--- src/rtl/vga_timing_core.sv ---
// vga_timing_core
//   Parametrised raster timing generator. Two free-running counters (hc, vc)
//   walk the full line/frame including blanking; every output is registered.
//   Sync and video_on additionally pass through a PIPE_DELAY-stage delay line
//   so they stay aligned with a downstream pixel pipeline of known latency.
//
// Ports
//   clk_pixel    in   pixel clock
//   reset_n      in   asynchronous active-low reset, released synchronously
//   enable       in   run counters; low parks the raster at the origin
//   x, y         out  registered horizontal / vertical count
//   pixel_active out  inside visible area, aligned with x/y
//   line_start   out  one-clock pulse at x==0
//   frame_start  out  one-clock pulse at x==0, y==0
//   h_sync       out  horizontal sync at H_SYNC_POL, delayed by PIPE_DELAY
//   v_sync       out  vertical sync at V_SYNC_POL, delayed by PIPE_DELAY
//   video_on     out  pixel_active delayed by PIPE_DELAY
//   v_blank      out  inside vertical blanking, aligned with x/y
module vga_timing_core #(
  parameter int unsigned H_ACTIVE   = 640,
  parameter int unsigned H_FRONT    = 16,
  parameter int unsigned H_SYNC     = 96,
  parameter int unsigned H_BACK     = 48,
  parameter int unsigned V_ACTIVE   = 480,
  parameter int unsigned V_FRONT    = 10,
  parameter int unsigned V_SYNC     = 2,
  parameter int unsigned V_BACK     = 33,
  parameter bit          H_SYNC_POL = 1'b0,
  parameter bit          V_SYNC_POL = 1'b0,
  parameter int unsigned PIPE_DELAY = 2,
  localparam int unsigned H_TOTAL   = H_ACTIVE + H_FRONT + H_SYNC + H_BACK,
  localparam int unsigned V_TOTAL   = V_ACTIVE + V_FRONT + V_SYNC + V_BACK,
  localparam int unsigned HW        = $clog2(H_TOTAL),
  localparam int unsigned VW        = $clog2(V_TOTAL)
) (
  input  logic          clk_pixel,
  input  logic          reset_n,
  input  logic          enable,
  output logic [HW-1:0] x,
  output logic [VW-1:0] y,
  output logic          pixel_active,
  output logic          line_start,
  output logic          frame_start,
  output logic          h_sync,
  output logic          v_sync,
  output logic          video_on,
  output logic          v_blank
);

  localparam int unsigned H_SYNC_START = H_ACTIVE + H_FRONT;
  localparam int unsigned H_SYNC_END   = H_SYNC_START + H_SYNC;
  localparam int unsigned V_SYNC_START = V_ACTIVE + V_FRONT;
  localparam int unsigned V_SYNC_END   = V_SYNC_START + V_SYNC;

  localparam logic [HW-1:0] H_LAST = HW'(H_TOTAL - 1);
  localparam logic [VW-1:0] V_LAST = VW'(V_TOTAL - 1);
  localparam logic [HW-1:0] H_ZERO = {HW{1'b0}};
  localparam logic [VW-1:0] V_ZERO = {VW{1'b0}};

  // Idle level of the {h_sync, v_sync, video_on} bundle.
  localparam logic [2:0] DLY_RST = {~H_SYNC_POL, ~V_SYNC_POL, 1'b0};

  logic [HW-1:0] hc_q, hc_d;
  logic [VW-1:0] vc_q, vc_d;

  logic [31:0] hc_ext_d, vc_ext_d;
  logic        h_act_d, v_act_d;
  logic        hs_raw_d, vs_raw_d;
  logic        pixel_active_d, v_blank_d;
  logic        line_start_d, frame_start_d;
  logic        h_sync_d, v_sync_d;

  logic [HW-1:0] x_q;
  logic [VW-1:0] y_q;
  logic          pixel_active_q, v_blank_q, line_start_q, frame_start_q;
  logic          h_sync_q, v_sync_q, video_on_q;

  // Counter next-state: dropping enable parks both counters at the origin so
  // the next run always begins with a fresh frame.
  always_comb begin
    hc_d = hc_q;
    vc_d = vc_q;
    if (!enable) begin
      hc_d = H_ZERO;
      vc_d = V_ZERO;
    end else if (hc_q == H_LAST) begin
      hc_d = H_ZERO;
      if (vc_q == V_LAST) begin
        vc_d = V_ZERO;
      end else begin
        vc_d = vc_q + VW'(1);
      end
    end else begin
      hc_d = hc_q + HW'(1);
    end
  end

  // Counter registers.
  always_ff @(posedge clk_pixel or negedge reset_n) begin
    if (!reset_n) begin
      hc_q <= H_ZERO;
      vc_q <= V_ZERO;
    end else begin
      hc_q <= hc_d;
      vc_q <= vc_d;
    end
  end

  // Region decode from the current counts. Compares are done at 32 bits so a
  // region bound equal to the total never wraps in the counter width.
  always_comb begin
    hc_ext_d       = 32'(hc_q);
    vc_ext_d       = 32'(vc_q);
    h_act_d        = (hc_ext_d < H_ACTIVE);
    v_act_d        = (vc_ext_d < V_ACTIVE);
    hs_raw_d       = (hc_ext_d >= H_SYNC_START) && (hc_ext_d < H_SYNC_END);
    vs_raw_d       = (vc_ext_d >= V_SYNC_START) && (vc_ext_d < V_SYNC_END);
    pixel_active_d = h_act_d && v_act_d;
    v_blank_d      = !v_act_d;
    // Strobes are gated by enable so nothing pulses while parked.
    line_start_d   = enable && (hc_q == H_ZERO);
    frame_start_d  = enable && (hc_q == H_ZERO) && (vc_q == V_ZERO);
    // asserted XNOR polarity: active level equals the polarity bit.
    h_sync_d       = ~(hs_raw_d ^ H_SYNC_POL);
    v_sync_d       = ~(vs_raw_d ^ V_SYNC_POL);
  end

  // Output register stage, one clock behind the counters.
  always_ff @(posedge clk_pixel or negedge reset_n) begin
    if (!reset_n) begin
      x_q            <= H_ZERO;
      y_q            <= V_ZERO;
      pixel_active_q <= 1'b0;
      v_blank_q      <= 1'b0;
      line_start_q   <= 1'b0;
      frame_start_q  <= 1'b0;
      h_sync_q       <= ~H_SYNC_POL;
      v_sync_q       <= ~V_SYNC_POL;
      video_on_q     <= 1'b0;
    end else begin
      x_q            <= hc_q;
      y_q            <= vc_q;
      pixel_active_q <= pixel_active_d;
      v_blank_q      <= v_blank_d;
      line_start_q   <= line_start_d;
      frame_start_q  <= frame_start_d;
      h_sync_q       <= h_sync_d;
      v_sync_q       <= v_sync_d;
      video_on_q     <= pixel_active_d;
    end
  end

  assign x            = x_q;
  assign y            = y_q;
  assign pixel_active = pixel_active_q;
  assign v_blank      = v_blank_q;
  assign line_start   = line_start_q;
  assign frame_start  = frame_start_q;

  generate
    if (PIPE_DELAY == 0) begin : g_no_dly
      assign h_sync   = h_sync_q;
      assign v_sync   = v_sync_q;
      assign video_on = video_on_q;
    end else begin : g_dly
      logic [2:0] dly_q [PIPE_DELAY];

      // Shift {h_sync, v_sync, video_on} through PIPE_DELAY stages; every
      // stage resets to the idle sync level so no false pulse escapes.
      always_ff @(posedge clk_pixel or negedge reset_n) begin
        if (!reset_n) begin
          for (int i = 0; i < int'(PIPE_DELAY); i++) begin
            dly_q[i] <= DLY_RST;
          end
        end else begin
          dly_q[0] <= {h_sync_q, v_sync_q, video_on_q};
          for (int i = 1; i < int'(PIPE_DELAY); i++) begin
            dly_q[i] <= dly_q[i-1];
          end
        end
      end

      assign {h_sync, v_sync, video_on} = dly_q[PIPE_DELAY-1];
    end
  endgenerate

endmodule

--- config.mk ---
export PLATFORM = asap7
export DESIGN_NAME = vga_timing_core
export DESIGN_NICKNAME = d
export VERILOG_FILES = /design/src/rtl/vga_timing_core.sv
export SDC_FILE = /design/constraint.sdc
export NUM_CORES = 1
export LEC_CHECK = 0
export ABC_AREA = 1
export BUFFER_PORTS_ARGS = -buffer_cell BUFx2_ASAP7_75t_R
export CAP_MARGIN = 15
export CELL_PAD_IN_SITES_DETAIL_PLACEMENT = 1
export CELL_PAD_IN_SITES_GLOBAL_PLACEMENT = 1
export CORE_MARGIN = 1
export CORE_UTILIZATION = 35
export CORNER = BC
export DETAILED_ROUTE_END_ITERATION = 8
export GPL_TIMING_DRIVEN = 0
export PLACE_DENSITY = 0.63
export SYNTH_ARGS = -nofsm -noshare
export SYNTH_HDL_FRONTEND = slang
export SYNTH_SLANG_ARGS = --single-unit
--- constraint.sdc ---
# times in ps, capacitances in fF
create_clock -name clk_pixel -period 350 [get_ports clk_pixel]
set_input_delay 70 -clock clk_pixel [delete_from_list [all_inputs] [get_ports clk_pixel]]
set_output_delay 70 -clock clk_pixel [all_outputs]
set_load 1 [all_outputs]
==> summary.txt, run 1 <==
Status
  • Status: complete, no violations

CTS
  • Clk Tree Root Cell: BUFx2
  • Reg clk slew, reported paths: 34 ps
  • TritonCTS Buffers: 5
  • Setup Buffers After CTS: 0
  • Clk sinks: 52
  • H-Tree Depth: 2
  • Post-CTS resize count: 0
  • Hold-fix buffers, CTS: 0
  • Worst skew pair latency: 42 ps
  • CTS tree: built
  • Max clock buf depth: 2

Synthesis
  • Async SR Flop Fraction: 100%
  • Synth area leaders: DFFASRHQNx1, INVx1, NOR2x2, NAND2x1, NOR2x1
  • Mapped cell area: 34.7 sq um
  • Post-synthesis cell count: 215
  • Commonest cells post-synth: INVx1, DFFASRHQNx1, NAND2x1
  • Synth top area share: 56.8%
  • Most frequent cell after synthesis: INVx1
  • Synth Register Bits: 52
  • Mean Syn Cell Area: 0.162 sq um
  • Yosys top cell by area: DFFASRHQNx1
  • Primary FF master, synth: DFFASRHQNx1
  • Register area share after synthesis: 56.8%
  • Yosys Warn Count: 1
  • Post-synthesis cell type count: 25

Power and ir drop
  • Leak Pwr: 17.8 nW
  • Net switching power: 0.0954 mW
  • Clk network pwr share: 38.4%
  • Combinational fraction of design power: 11.0%
  • Int Pwr: 0.200 mW
  • Sw Share: 32.3%
  • Peak VDD IR: 0.00237 V
  • Pwr Density: 7060 nW/um^2
  • Reg power frac: 50.6%

Placed design
  • Port Buffers: 29
  • Inst Count DP: 367
  • DP HPWL: 397 um
  • GPL Wtd Cong: 0.540

Drt
  • Post-DRT Antenna Nets: 0
  • Total routed wirelength: 528 um
  • Initial DRC count: 18
  • # DRC: 0
  • Via count: 1,989
  • DR pass1 iterations: 3
  • DR vias/cell: 5.30
  • Detail-routed net length per standard cell: 1.41 um

Timing
  • Slew HR: 39.4%
  • Hold Vio Cnt, Final: 0
  • Final Setup Violations: 0
  • Setup_tns: 0 ps
  • RSZ-0062 raised after global routing: no
  • Least-Margin Pin Slew: 194 ps
  • Final worst path period need: 179 ps
  • FMAX: 5600 MHz
  • Crit share post-route: 51.0%
  • Final slew viol count: 0
  • Worst Skew: 4.97 ps

Critical path
  • Family with the most delay on the worst path: flip-flops
  • R2r setup slk: 173 ps
  • Worst Path Arrival: 109 ps
  • Max incr delay on CP: 43 ps
  • Worst R2R End: vc_q[5]
  • Critical Path Sink Type: output pin
  • Buf+Inv Stages, Crit Path: 2
  • Setup CP Type: reg -> out
  • Worst Setup Start Kind: flop
  • Crit path depth: 2
  • Worst EP required: 280 ps
  • FF-to-FF Start: hc_q[0]
  • Critical path's slowest cell: DFFASRHQNx1
  • Crit-path cells: INVx1 -> BUFx2
  • Worst Path Max Fanout: 2
  • FF-to-FF path depth: 5

Global routing
  • Largest net degree at the start of global routing: 53
  • First-pass GRT wire length: 917 um
  • GRT Util Overall: 5.00%
  • GRT overflow: 0
  • Vias in the first global route: 1,971

Final layout
  • N_diodes: 0
  • Reg area: 19.7 sq um
  • Area grow syn2layout: 20.7%
  • Fill cells: 590
  • Multi-input logic area: 12.0 sq um
  • Share of layout cells above drive strength 1: 24.8%
  • Layout Nets: 305
  • Fin cells: 375

Die
  • Core Area: 96.1 sq um
  • Die area: 143 sq um
  • Starting Density: 36.2%
  • DIE WIDTH: 12.0 um
  • Die Span Y: 12.0 um
  • Ports: 30
  • Rows: 36

Worst hold path
  • Hold Path Sink: g_dly.dly_q[3]
  • Hold Path Origin: video_on_q
  • Hold crit path type: reg -> reg
  • Hold path cells: 1

Run
  • Max cap viols: 0
## layer usage
layer | vias to the layer above | GRT usage [%] | routed length, um
M4 | 17 | 1.64 | 29
M5 | 0 | 1.67 | 20
M2 | 1154 | 11.5 | 228
M6 | 0 | 0 | 0
M7 | - | 0 | 0
M3 | 61 | 9.83 | 249
M1 | 757 | - | -
## layout make-up
| cell class | count | area share [%] |
|---|---|---|
| Buffer | 2 | 0.522 |
| Clock buffer | 7 | 1.60 |
| Clock inverter | 1 | 0.174 |
| Inverter | 60 | 6.68 |
| Multi-Input combinational cell | 100 | 28.5 |
| Sequential cell | 52 | 47.0 |
| Tap cell | 72 | 5.01 |
| Tie cell | 52 | 5.43 |
| Timing Repair Buffer | 29 | 5.04 |
## cells by family (layout without fill, tap and decap cells)
| family | Yosys count | after routing | synth area share (%) |
|---|---|---|---|
| simple gates | 74 | 74 | 25.3 |
| buf+inv | 62 | 99 | 8.69 |
| flops | 52 | 52 | 56.8 |
| compound gates | 20 | 20 | 6.38 |
| xor+xnor | 6 | 6 | 2.77 |
| other cells | 1 | 52 | 0.126 |
## flip-flops by register name, summed over array words and instances, names as in the netlist
name         flops
vc_q            10
hc_q            10
video_on         1
v_sync_q         1
h_sync           1
x               10
y               10
h_sync_q         1
g_dly.dly_q      3
video_on_q       1
frame_start      1
v_blank          1
line_start       1
v_sync           1
## metrics by stage
| stage | setup slack [ps] | util (%) | cell area (sq um) | power, mW | hold slack, ps |
|---|---|---|---|---|---|
| 3_3_place_gp | 174 | 42.9 | 41.2 | 0.187 | 30.9 |
| 6_report | 171 | 43.6 | 41.9 | 0.296 | 29.1 |
| 4_1_cts | 168 | 43.6 | 41.9 | 0.301 | 28.9 |
| 5_1_grt | 163 | 43.6 | 41.9 | 0.309 | 29.4 |
| 3_5_place_dp | 173 | 42.9 | 41.2 | 0.187 | 31.4 |
| 2_1_floorplan | 189 | - | 37.0 | 0.177 | 30.8 |
## how the worst max path moves through the flow
stage	start	end
2_1_floorplan	hc_q[8]	vc_q[5]
3_3_place_gp	reset_n	v_sync
3_5_place_dp	reset_n	g_dly.dly_q[4]
4_1_cts	video_on_q	pixel_active
5_1_grt	hc_q[0]	vc_q[5]
6_report	video_on_q	pixel_active
## placed cells by master, fill, tap and decap left out, types with 3 or more instances in the layout
master       netlist  final
INVx1             54     54
DFFASRHQNx1       52     52
TIEHIx1            1     52
BUFx2              1     36
NAND2x1           15     15
NOR2x1            13     13
NOR2x2            10     10
AND3x1             9      9
OAI21x1            8      8
NAND3x1            7      7
XOR2x2             6      6
AOI21x1            6      6
INVx2              5      5
NOR3x1             5      5
OR4x1              4      4
NAND3x2            3      3
AND2x2             3      3
## power by group through the flow
stage,Combinational (mW),Sequential (mW),Clock (mW)
finish,0.0326,0.150,0.114
global placement,0.0326,0.154,0
global route,0.0350,0.150,0.123
floorplan,0.0232,0.154,0
detailed placement,0.0328,0.154,0
CTS,0.0329,0.150,0.118
Power figures use the tool's default switching activity.
==> inputs of run 2 (changes only) <==
Settings changed: ABC_AREA 1 to 0.
Clock period 350 ps to 175 ps, I/O delays scaled along.
==> summary.txt, run 2 <==
Drt
  • Post-DRT Antenna Nets: 0 (unchanged)
  • Top sig layer: M5
  • Total routed wirelength: 555 um (+5.1%)
  • Via count: 2,013 (+1.2%)
  • Detail-routed net length per standard cell: 1.51 um (+7.1%)
  • # DRC: 0 (unchanged)
  • Initial DRC count: 67 (+49)
  • DR vias/cell: 5.47 (+3.1%)
  • DR pass1 iterations: 3 (unchanged)
  • M3 WL: 274 um (+10%)
  • M4 WL: 33 um (+14%)
  • M2 WL: 228 um (unchanged)

Timing
  • Final Setup Violations: 12 (+12)
  • RSZ-0062 raised after global routing: yes
  • Setup WS post-layout: -20.6 ps (-192 ps)
  • Final worst path period need: 196 ps
  • FMAX: 5110 MHz
  • Slew HR: 43.2% (+3.8 points)
  • Least-Margin Pin Slew: 182 ps (-12.2 ps)
  • Crit share post-route: 112%
  • Worst Skew: 3.71 ps (-1.27 ps)
  • Final slew viol count: 0 (unchanged)
  • Hold Vio Cnt, Final: 0 (unchanged)

CTS
  • Worst skew pair latency: 42 ps (about the same)
  • TritonCTS Buffers: 5 (unchanged)
  • Clk Tree Root Cell: BUFx2
  • Reg clk slew, reported paths: 33 ps (about the same)
  • Max clock buf depth: 2 (unchanged)
  • H-Tree Depth: 2 (unchanged)
  • CTS tree: built
  • Clk sinks: 52 (unchanged)
  • Hold-fix buffers, CTS: 0 (unchanged)

Die
  • Ports: 30 (unchanged)
  • Die area: 134 sq um (-6.0%)
  • Starting Density: 35.7% (-0.47 points)
  • Rows: 35 (-2.8%)
  • DIE WIDTH: 11.6 um (-3.0%)
  • Core Area: 90.3 sq um (-6.0%)
  • Die Span Y: 11.6 um (-3.0%)

Global routing
  • Vias in the first global route: 1,950 (-1.1%)
  • GRT overflow: 0 (unchanged)
  • GRT Util Overall: 5.46% (+0.45 points)
  • Largest net degree at the start of global routing: 53 (unchanged)
  • First-pass GRT wire length: 943 um (+2.8%)

Final layout
  • Most common cell after layout, fill and taps aside: INVx1
  • Final core occ: 45.3% (+1.7 points)
  • Most frequent cells in the layout: INVx1, DFFASRHQNx1, TIEHIx1, BUFx2, BUFx3
  • N_diodes: 0 (unchanged)
  • Post-route cell area: 40.9 sq um (-2.4%)
  • Share of layout cells above drive strength 1: 27.9% (+3.1 points)
  • Area grow syn2layout: 27.0%
  • Layout Nets: 300 (-1.6%)
  • Fill cells: 578 (-2.0%)

Critical path
  • Worst EP required: 204 ps (-76 ps)
  • Worst Path Arrival: 224 ps (+116 ps)
  • Setup CP Type: reg -> reg
  • Critical Path Sink Type: flop
  • Worst Setup Start Kind: flop
  • Worst Path Max Fanout: 6 (+4)

Status
  • Failing checks: setup timing
  • Status: complete, but fails checks

Synthesis
  • Synth Register Bits: 52 (unchanged)
  • Mapped cell area: 32.2 sq um (-7.2%)
  • Register area share after synthesis: 61.1% (+4.4 points)
  • Primary FF master, synth: DFFASRHQNx1
  • Most frequent cell after synthesis: INVx1
  • Mean Syn Cell Area: 0.164 sq um (+1.8%)
  • Yosys Warn Count: 1 (unchanged)
  • Async SR Flop Fraction: 100% (unchanged)
  • Yosys top cell by area: DFFASRHQNx1
  • Synth area leaders: DFFASRHQNx1, INVx1, AND3x1, OAI21x1, OR4x1
  • Post-synthesis cell type count: 36 (+44%)
  • Synth top area share: 61.1% (+4.4 points)
  • Commonest cells post-synth: INVx1, DFFASRHQNx1, AND3x1
  • Post-synthesis cell count: 196 (-8.8%)

Placed design
  • Post-Place Cell Area: 38.6 sq um (-6.2%)
  • Port Buffers: 28 (-3.4%)
  • DP HPWL: 372 um (-6.2%)
  • GPL Wtd Cong: 0.535 (-0.96%)

Run
  • Max cap viols: 0 (unchanged)

Power and ir drop
  • Pwr Density: 14,000 nW/um^2 (+98%)
  • Leak Pwr: 19.5 nW (+9.3%)
  • Pwr Total: 0.573 mW (+94%)
  • Peak VDD IR: 0.00481 V (+100%)

Worst hold path
  • Hold crit path type: in -> reg
==> run 2: changes by cell type in the layout (fill, tap and decap cells not counted), moves of 4 or more <==
cell | before | now
AOI21x1 | 6 | 1
BUFx3 | 0 | 13
INVx2 | 5 | 1
NAND2x1 | 15 | 5
NAND3x1 | 7 | 1
NOR2x1 | 13 | 2
NOR2x2 | 10 | 1
OR5x1 | 0 | 6
XOR2x2 | 6 | 1
==> run 2: worst max-delay path, stage by stage (launching register included) <==
cell and delay (ps):
DFFASRHQNx1 48, OR5x1 37, OR5x1 33, BUFx6f 17
BUFx12f 14, OA21x2 20, NOR3x2 9
==> run 2: report_power, final <==
| group | switching, mW | leakage (nW) | internal, mW | total, mW |
|---|---|---|---|---|
| Clock | 0.141 | 0.571 | 0.0941 | 0.235 |
| Sequential | 0.00230 | 5.51 | 0.281 | 0.284 |
| Combinational | 0.0362 | 13.4 | 0.0183 | 0.0546 |
| Total | 0.179 | 19.5 | 0.394 | 0.573 |
==> run 2: kinds of logic (layout without fill, tap and decap cells) <==
| family | Yosys count | count (layout) | synth area share [%] |
|---|---|---|---|
| simple gates | 58 | 58 | 19.4 |
| flops | 52 | 52 | 61.1 |
| compound gates | 20 | 20 | 7.51 |
| xor+xnor | 4 | 4 | 1.99 |
| other cells | 1 | 52 | 0.136 |
| buf+inv | 61 | 112 | 9.81 |
==> run 2: layout make-up <==
class	count	area [sq um]	share of cell area [%]
Buffer	7	0.787	1.92
Clock buffer	7	0.714	1.75
Clock inverter	1	0.0729	0.178
Inverter	54	2.38	5.81
Multi-Input combinational cell	82	9.45	23.1
Sequential cell	52	19.7	48.2
Tap cell	70	2.04	4.99
Tie cell	52	2.27	5.56
Timing Repair Buffer	43	3.50	8.55
==> run 2: repair_timing <==
item / in CTS / in global routing
setup buffers: 13 / 1
endpoints found under the setup margin: 13 / 14
pin swaps: 5 / 4
resized for setup: 3 / 0
gates cloned: 1 / 0
==> run 2: worst paths after layout <==
check / from / endpoint / cells past startpoint / slack (ps)
worst max register to register: hc_q[0] / vc_q[4] / 6 / -21
min in group asynchronous: reset_n / y[1] / 1 / 22
worst min-delay path: enable / vc_q[6] / 3 / 9
max in group asynchronous: reset_n / h_sync / 1 / 82
worst min register to register: h_sync_q / g_dly.dly_q[5] / 1 / 31
worst max-delay path: hc_q[0] / vc_q[4] / 6 / -21
==> run 2: stage by stage <==
step | worst slack (ps) | std cells | setup TNS [ps] | hold WS (ps)
6_report | -20.6 | 368 | -188 | 9.37
5_1_grt | -25.7 | 368 | -246 | 8.37
4_1_cts | -18.0 | 367 | -165 | 8.51
3_5_place_dp | -43.5 | 345 | -412 | 31.3
3_3_place_gp | -41.9 | 345 | -391 | 31.1
2_1_floorplan | -30.8 | 247 | -251 | 9.21
==> run 2: routing by layer <==
metal	vias to the layer above	track usage, %
M7	-	0
M1	768	-
M6	0	0
M3	73	11.0
M2	1150	12.2
M5	0	2.02
M4	22	1.60
